--- src/rtl/alarm_pkg.sv ---
// Shared types, BCD limits and helpers for the alarm comparator/sequencer.
// Build option: ALARM_SNOOZE_EN enables the snooze path in alarm_unit.
package alarm_pkg;

  typedef enum logic [1:0] {
    IDLE    = 2'd0,
    RINGING = 2'd1,
    SNOOZED = 2'd2
  } alarm_state_e;

  localparam logic [7:0] MIN_MAX = 8'h59;
  localparam logic [7:0] HR_MAX  = 8'h23;

  // Counter only has to reach secs-1, so clog2(secs) bits suffice (min 1).
  function automatic int ring_cnt_width(input int secs);
    return (secs <= 2) ? 1 : $clog2(secs);
  endfunction

  function automatic logic [6:0] bcd_to_bin(input logic [7:0] bcd);
    return 7'(bcd[7:4]) * 7'd10 + 7'(bcd[3:0]);
  endfunction

  function automatic logic [7:0] bin_to_bcd(input logic [6:0] bin);
    return {4'(bin / 7'd10), 4'(bin % 7'd10)};
  endfunction

endpackage

--- src/rtl/bcd_time_add.sv ---
// Combinational hh:mm + N minutes in packed BCD, wrapping 59->00 minutes
// (carry into hours) and 23->00 hours.
module bcd_time_add
  import alarm_pkg::*;
(
  input  logic [7:0] in_hr,
  input  logic [7:0] in_min,
  input  logic [5:0] add_min,
  output logic [7:0] out_hr,
  output logic [7:0] out_min
);

  localparam logic [7:0] MIN_LIMIT = 8'(bcd_to_bin(MIN_MAX)) + 8'd1;
  localparam logic [7:0] HR_LIMIT  = 8'(bcd_to_bin(HR_MAX)) + 8'd1;

  logic [7:0] min_bin;
  logic [7:0] hr_bin;
  logic       carry;

  always_comb begin
    min_bin = {1'b0, bcd_to_bin(in_min)} + {2'b00, add_min};
    carry   = 1'b0;
    if (min_bin >= MIN_LIMIT) begin
      min_bin = min_bin - MIN_LIMIT;
      carry   = 1'b1;
    end
    hr_bin = {1'b0, bcd_to_bin(in_hr)} + {7'd0, carry};
    if (hr_bin >= HR_LIMIT) begin
      hr_bin = hr_bin - HR_LIMIT;
    end
    out_min = bin_to_bcd(min_bin[6:0]);
    out_hr  = bin_to_bcd(hr_bin[6:0]);
  end

endmodule

--- src/rtl/alarm_unit.sv ---
// Alarm comparator/sequencer: fires on the rising edge of hr:min == alarm time
// and holds alert for RING_SECS ticks. Build option: ALARM_SNOOZE_EN.
module alarm_unit
  import alarm_pkg::*;
#(
  parameter int RING_SECS  = 60,
  parameter int SNOOZE_MIN = 5
) (
  input  logic       sec_clk,
  input  logic       reset,
  input  logic       enablealarm,
  input  logic [7:0] alarmmin,
  input  logic [7:0] alarmhr,
  input  logic [7:0] min,
  input  logic [7:0] hr,
  input  logic       dismiss,
`ifdef ALARM_SNOOZE_EN
  input  logic       snooze,
`endif
  output logic       alert
);

  if (RING_SECS < 1 || RING_SECS > 255 || SNOOZE_MIN < 1 || SNOOZE_MIN > 59) begin : g_bad_param
    $error("alarm_unit: RING_SECS or SNOOZE_MIN out of range");
  end

  localparam int                CNT_W    = ring_cnt_width(RING_SECS);
  localparam logic [CNT_W-1:0] CNT_LAST = CNT_W'(RING_SECS - 1);

  alarm_state_e     state_q, state_d;
  logic [CNT_W-1:0] cnt_q, cnt_d;
  logic             alert_q, alert_d;
  logic             match_q, match_d;
  logic             match;
  logic             fire;
  logic             snooze_req;
  logic             target_hit;
  logic             load_tgt;

  assign match   = (min == alarmmin) && (hr == alarmhr);
  assign match_d = match;
  assign fire    = match && !match_q;

`ifdef ALARM_SNOOZE_EN
  logic [7:0] tgt_hr_q, tgt_hr_d;
  logic [7:0] tgt_min_q, tgt_min_d;
  logic [7:0] snz_hr, snz_min;

  bcd_time_add u_snooze_add (
    .in_hr   (hr),
    .in_min  (min),
    .add_min (6'(SNOOZE_MIN)),
    .out_hr  (snz_hr),
    .out_min (snz_min)
  );

  assign snooze_req = snooze;
  // Snooze wake-up is a level compare: the first tick at the target re-rings.
  assign target_hit = (hr == tgt_hr_q) && (min == tgt_min_q);
  assign tgt_hr_d   = load_tgt ? snz_hr  : tgt_hr_q;
  assign tgt_min_d  = load_tgt ? snz_min : tgt_min_q;
`else
  assign snooze_req = 1'b0;
  assign target_hit = 1'b0;
`endif

  always_comb begin
    state_d  = state_q;
    cnt_d    = cnt_q;
    alert_d  = 1'b0;
    load_tgt = 1'b0;
    if (!enablealarm) begin
      state_d = IDLE;
    end else begin
      case (state_q)
        IDLE: begin
          if (fire && !dismiss) begin
            state_d = RINGING;
            cnt_d   = '0;
            alert_d = 1'b1;
          end
        end
        RINGING: begin
          if (dismiss) begin
            state_d = IDLE;
          end else if (snooze_req) begin
            state_d  = SNOOZED;
            load_tgt = 1'b1;
          end else if (cnt_q == CNT_LAST) begin
            state_d = IDLE;
          end else begin
            cnt_d   = cnt_q + 1'b1;
            alert_d = 1'b1;
          end
        end
        SNOOZED: begin
          if (dismiss) begin
            state_d = IDLE;
          end else if (target_hit) begin
            state_d = RINGING;
            cnt_d   = '0;
            alert_d = 1'b1;
          end
        end
        default: state_d = IDLE;
      endcase
    end
  end

  always_ff @(posedge sec_clk) begin
    if (!reset) begin
      state_q   <= IDLE;
      cnt_q     <= '0;
      alert_q   <= 1'b0;
      match_q   <= 1'b0;
`ifdef ALARM_SNOOZE_EN
      tgt_hr_q  <= 8'h00;
      tgt_min_q <= 8'h00;
`endif
    end else begin
      state_q   <= state_d;
      cnt_q     <= cnt_d;
      alert_q   <= alert_d;
      match_q   <= match_d;
`ifdef ALARM_SNOOZE_EN
      tgt_hr_q  <= tgt_hr_d;
      tgt_min_q <= tgt_min_d;
`endif
    end
  end

  assign alert = alert_q;

endmodule

--- config.mk ---
export PLATFORM = ihp-sg13g2
export DESIGN_NAME = alarm_unit
export DESIGN_NICKNAME = d
export VERILOG_FILES = /design/src/rtl/alarm_pkg.sv /design/src/rtl/bcd_time_add.sv /design/src/rtl/alarm_unit.sv
export SDC_FILE = /design/constraint.sdc
export NUM_CORES = 1
export LEC_CHECK = 0
export BUFFER_PORTS_ARGS = -buffer_cell sg13g2_buf_2
export CORE_AREA = 18 18 81 84
export CTS_BUF_LIST = sg13g2_buf_8 sg13g2_buf_16
export DETAILED_ROUTE_END_ITERATION = 10
export DIE_AREA = 0 0 99 102
export GPL_ROUTABILITY_DRIVEN = 0
export PLACE_DENSITY = 0.58
export SLEW_MARGIN = 20
export SYNTH_ARGS = -nofsm -noshare
export SYNTH_HDL_FRONTEND = slang
export SYNTH_SLANG_ARGS = --single-unit
--- constraint.sdc ---
create_clock -name sec_clk -period 3.45 [get_ports sec_clk]
set_input_delay 1.035 -clock sec_clk [delete_from_list [all_inputs] [get_ports sec_clk]]
set_output_delay 1.035 -clock sec_clk [all_outputs]
set_load 0.01 [all_outputs]
==> results of run 1 <==
## how the worst min path moves through the flow
| stage | startpoint | end | slack, ns |
|---|---|---|---|
| 2_1_floorplan | cnt_q[3] | cnt_q[3] | 0.29 |
| 3_3_place_gp | cnt_q[3] | cnt_q[3] | 0.33 |
| 3_5_place_dp | match_q | cnt_q[0] | 0.34 |
| 4_1_cts | cnt_q[2] | cnt_q[2] | 0.35 |
| 5_1_grt | match_q | cnt_q[0] | 0.37 |
| 6_report | cnt_q[3] | cnt_q[3] | 0.35 |
## kinds of logic (layout without fill, tap and decap cells)
family,count (synthesis),count (layout)
and+or+nand+nor,39,39
xor gates and xnor gates,17,17
AOI/OAI and AO/OA,10,10
DFF,9,9
buffers and inverters,2,42
other,1,9
## worst min-delay path, stage by stage (launching register included)
cell and delay, ns:
dfrbpq_1 0.21, nand2_1 0.05, o21ai_1 0.06
## layer usage
layer | GRT usage | wire length, microns
Metal5 | 0 | 0
Metal4 | 0 | 38
Metal3 | 0.0762 | 1550
Metal2 | 0.0832 | 1060
## per-stage QoR
| stage | power (mW) | hold slack (ns) | area (sq um) | cells |
|---|---|---|---|---|
| after floorplan | 0.155 | 0.291 | 1250 | 86 |
| after global placement | 0.171 | 0.328 | 1580 | 122 |
| after detailed placement | 0.172 | 0.343 | 1580 | 122 |
| after CTS | 0.265 | 0.347 | 1650 | 126 |
| after global routing | 0.272 | 0.365 | 1650 | 126 |
| final | 0.263 | 0.352 | 1650 | 126 |
## cell type report
class	instances	area (sq um)
inverter	2	10.9
clock buffer	3	70.8
tie	9	65.3
clock inverter	1	5.44
multi-input combinational	66	733
timing repair buffer	36	327
fill	262	2360
sequential	9	441
## registers in the layout, indices dropped and copies added, names as in the netlist
register	count
cnt_q	6
alert	1
match_q	1
state_q	1
## power groups by stage
stage                     sequential (mW)  combinational [mW]  clock, mW
final                               0.141              0.0293     0.0922
after global routing                0.141              0.0324     0.0980
after CTS                           0.141              0.0292     0.0947
after detailed placement            0.143              0.0291          0
after global placement              0.143              0.0284          0
after floorplan                     0.143              0.0124          0
## placed cells by master, fill, tap and decap left out, types with 3 or more instances in the layout
cell	netlist	layout
xnor2_1	17	17
dfrbpq_1	9	9
o21ai_1	4	4
buf_2	0	36
buf_8	0	3
inv_1	2	3
nand2_1	7	7
and2_1	5	5
a21oi_1	3	3
nor3_1	4	4
nand4_1	7	7
nor2_1	3	3
tiehi	1	9
==> impl_metrics.csv, run 1 <==
group,metric,value,unit
flow_run,maxCapViolCount,0,
cts,h-tree-depth,1,
worst_setup_path,crit_cells,6,
worst_setup_path,cp_slowest_cell,"nor4_2",
worst_setup_path,cp.required,3.44,ns
worst_setup_path,endpoint,"cnt_q[2]",
timing,fmaxAchievable,519,MHz
timing,tightest_slew,0.273,ns
cts,clk_pin_slew,0.02,ns
worst_setup_path,r2r_end,"cnt_q[2]",
floorplanning,rows,17,
logic_synthesis,yosysWarnings,1,
floorplanning,die_height,102,microns
cts,holdBufCountCts,0,
power,p_int,224,uW
global_route,grt_util_all_layers,0.0398,
cts,cts_tree,"built",
cts,cts_setup_buffers,0,
placement,place_ws,1.39,ns
logic_synthesis,ys_dominant_reg_cell,"dfrbpq_1",
timing,slew_headroom,0.891,
global_route,grt_pass1_vias,681,
power,swShare,0.149,
timing,hold_violations,0,
floorplanning,dieArea,10100,sq um
global_route,antenna_found_initial,0,
layout,drive_gt1_frac,0.333,
power,leakage,154,nW
floorplanning,start_util,0.297,
power,p_seq_frac,0.538,
route,finalWirelength,2650,microns
power,p_sw,39.2,uW
layout,utilization,0.412,
cts,clock_latency,0.12,ns
worst_setup_path,crit_fanout,6,
cts,cts_made_buffers,3,
logic_synthesis,synthXorXnorAreaFrac,0.207,
floorplanning,fp.coreArea,4010,sq um
worst_setup_path,r2r-start,"cnt_q[0]",
route,routed_via_density,5.28,
logic_synthesis,synth.area.top_cells,"dfrbpq_1, xnor2_1, nand4_1, nand2_1, and2_1",
worst_hold_path,hold_depth,2,
route,routedWlPerCell,21.0,microns
logic_synthesis,syn_avg_cell_area,15.3,sq um
placement,hpwlAfterDp,2300,microns
worst_setup_path,critPathLaunchType,"primary input",
logic_synthesis,synth_largest_area_cell,"dfrbpq_1",
floorplanning,taps,0,
global_route,grt_max_degree,9,
worst_setup_path,crit_buf_inv,1,
worst_setup_path,path_delay_family,"simple AND/OR/NAND/NOR gates",
route,num_vias,665,
timing,grt_setup_unrepaired,"false",
timing,skew,0.00131,ns
timing,period_minus_slack,1.93,ns
route,antenna_left,0,
global_route,grt_overflow,0,
timing,fin_tns_setup,0,ns
timing,finalMaxSlewViolations,0,
logic_synthesis,yosysSeqAreaShare,0.370,
worst_setup_path,r2r_slack,2.42,ns
timing,setup_slack,1.52,ns
logic_synthesis,synthSimpleGateAreaFrac,0.324,
worst_setup_path,worstPathCellList,"buf_2 > xnor2_1 > nand4_1 > nor4_2 > nor2b_2 > a221oi_1",
floorplanning,die_w,99,microns
timing,timing.final.crit_share,0.559,
worst_hold_path,holdCritPathClass,"reg -> reg",
worst_setup_path,rr_worst_depth,5,
worst_setup_path,criticalPathCategory,"in -> reg",
cts,cts_root_buf,"buf_8",
cts,ctsResizeCount,0,
logic_synthesis,synth_top_area_frac,0.370,
layout,n_antenna_cell,0,
outcome,status,"finished clean",
timing,setup_viol,0,
logic_synthesis,yosysMostFrequentCell,"xnor2_1",
logic_synthesis,ys_ff_latch,9,
worst_setup_path,end_kind,"flip-flop",
power,p_per_area,159,nW/um^2
cts,clockBufferDepth,2,
route,drc,0,
cts,clock-sinks,9,
placement,io_buffer_count,36,
logic_synthesis,synthDistinctLibCells,21,
logic_synthesis,syn_area,1190,sq um
logic_synthesis,synth_commonest_cells,"xnor2_1, dfrbpq_1, nand2_1, nand4_1, and2_1",
worst_setup_path,worstPathArrival,1.92,ns
route,drt_iter0_drc,56,
route,first_pass_iters,4,
power,ir_drop,1430,uV
floorplanning,io_pins,37,
logic_synthesis,synth_compound_area_frac,0.0837,
worst_setup_path,max_stage_delay,0.29,ns
timing,drv_fanout,0,
layout,area_growth,38.7,%
power,combinationalPowerShare,0.112,
logic_synthesis,synthMuxAreaShare,0,
power,p_clk_frac,0.351,
global_route,grt_pass1_wl,4360,microns
logic_synthesis,synthCells,78,
worst_setup_path,cp-startpoint,"min[7]",
logic_synthesis,synth_comb_area_leader,"simple AND/OR/NAND/NOR gates",
layout,nNetsFinal,163,
Note: power is estimated with default switching activity, not from simulation.
==> run 2: changes to the inputs <==
- PLACE_DENSITY: 0.58 -> 0.6
- clock period: 3.45 -> 1.55 ns (I/O delays scaled with it)
==> impl_metrics.csv, run 2 (synthesis results as in run 1) <==
group,metric,value,unit
route,first_pass_iters,4,
worst_setup_path,path_delay_family,"simple AND/OR/NAND/NOR gates",
global_route,grt_util_all_layers,0.0405,
layout,n_antenna_cell,0,
cts,h-tree-depth,1,
floorplanning,io_pins,37,
route,drc,0,
outcome,status,"finished clean",
power,combinationalPowerShare,0.111,
global_route,grt_pass1_vias,749,
floorplanning,taps,0,
route,routedWlPerCell,20.9,microns
route,drt_iter0_drc,87,
cts,cts_made_buffers,3,
floorplanning,die_w,99,microns
power,p_int,498,uW
worst_hold_path,holdCritPathClass,"reg -> reg",
route,wl_metal4,61,microns
timing,skew,0.00155,ns
timing,finalMaxSlewViolations,0,
timing,slew_headroom,0.892,
timing,period_minus_slack,1.37,ns
worst_setup_path,cp_slowest_cell,"nor4_2",
worst_setup_path,worstPathArrival,1.36,ns
global_route,grt_pass1_wl,4440,microns
cts,ctsResizeCount,0,
worst_setup_path,critPathLaunchType,"primary input",
global_route,grt_max_degree,9,
cts,clockBufferDepth,2,
worst_setup_path,criticalPathCategory,"in -> reg",
floorplanning,dieArea,10100,sq um
cts,clock-sinks,9,
layout,area_growth,38.7,%
placement,io_buffer_count,36,
route,routed_via_density,5.26,
power,p_clk_frac,0.349,
worst_setup_path,worstPathCellList,"buf_2 > xnor2_1 > nand4_1 > nor4_2 > nor2b_2 > a221oi_1",
floorplanning,die_height,102,microns
cts,cts_setup_buffers,0,
route,antenna_left,0,
layout,nNetsFinal,163,
timing,fmaxAchievable,731,MHz
layout,drive_gt1_frac,0.333,
power,leakage,154,nW
route,maxUsedRoutingLayer,"Metal4",
cts,clk_pin_slew,0.02,ns
timing,tightest_slew,0.271,ns
layout,largest_reg_flops,6,
power,p_seq_frac,0.539,
timing,grt_setup_unrepaired,"false",
cts,clock_latency,0.12,ns
cts,cts_tree,"built",
layout,top_register,"cnt_q",
placement,hpwlAfterDp,2260,microns
floorplanning,rows,17,
timing,setup_viol,0,
worst_setup_path,crit_buf_inv,1,
floorplanning,fp.coreArea,4010,sq um
global_route,antenna_found_initial,0,
route,num_vias,663,
floorplanning,start_util,0.297,
timing,fin_tns_setup,0,ns
layout,final_cell_mix,"buf_2, xnor2_1, dfrbpq_1, tiehi",
timing,timing.final.crit_share,0.882,
global_route,grt_overflow,0,
layout,final_common_cell,"buf_2",
cts,holdBufCountCts,0,
power,p_total,584,uW
route,metal2_length,1030,microns
cts,cts_root_buf,"buf_8",
timing,drv_fanout,0,
power,swShare,0.147,
route,wl_metal3,1540,microns
power,ir_drop,1560,uV
power,p_per_area,353,nW/um^2
power,p_sw,86.1,uW
timing,hold_violations,0,
worst_setup_path,cp.required,1.54,ns
worst_setup_path,end_kind,"flip-flop",
flow_run,maxCapViolCount,0,
worst_setup_path,crit_fanout,6,
route,finalWirelength,2630,microns
worst_setup_path,max_stage_delay,0.29,ns
run 2: cell counts in the layout (fill, tap and decap cells not counted):
Identical to the previous run, type by type.
run 2: power by group through the flow:
stage	combinational [mW]	clock [mW]	sequential [mW]
CTS	0.0650	0.211	0.315
detailed placement	0.0648	0	0.317
global route	0.0715	0.219	0.315
floorplan	0.0275	0	0.317
finish	0.0650	0.204	0.315
global placement	0.0632	0	0.317
run 2: path summary, 6_finish.rpt:
path | to | cells past startpoint | slack (ns) | from
worst min register to register | cnt_q[3] | 2 | 0.34 | cnt_q[3]
worst min-delay path | cnt_q[3] | 2 | 0.34 | cnt_q[3]
worst max register to register | cnt_q[2] | 5 | 0.52 | cnt_q[0]
worst max-delay path | cnt_q[2] | 6 | 0.18 | min[6]
run 2: layer usage:
metal	vias to the layer above	global-route usage
Metal5	-	0
Metal4	0	0
Metal3	8	0.0784
Metal2	285	0.0832
Metal1	370	-
run 2: worst register-to-register path: stages, from the launching register on:
cell and delay, ns:
dfrbpq_1 0.24, and4_1 0.20, nand3b_1 0.15, nand4_1 0.12, nand2_1 0.07, a221oi_1 0.12
run 2: stage by stage:
stage | std cells | util | hold slack (ns) | instance area (sq um) | setup slack (ns)
4_1_cts | 126 | 0.412 | 0.346 | 1650 | 0.170
5_1_grt | 126 | 0.412 | 0.379 | 1650 | 0.0734
3_5_place_dp | 122 | 0.393 | 0.341 | 1580 | 0.0406
3_3_place_gp | 122 | 0.393 | 0.328 | 1580 | 0.0848
2_1_floorplan | 86 | - | 0.291 | 1250 | 0.256
6_report | 126 | 0.412 | 0.339 | 1650 | 0.182
run 2: area by class of cell:
| class | instances | area [sq um] |
|---|---|---|
| clock inverters | 1 | 5.44 |
| flip-flops and latches | 9 | 441 |
| multi-input cells | 66 | 733 |
| fillers | 262 | 2360 |
| tie cells | 9 | 65.3 |
| clock buffers | 3 | 70.8 |
| repair buffers | 36 | 327 |
| inverters | 2 | 10.9 |
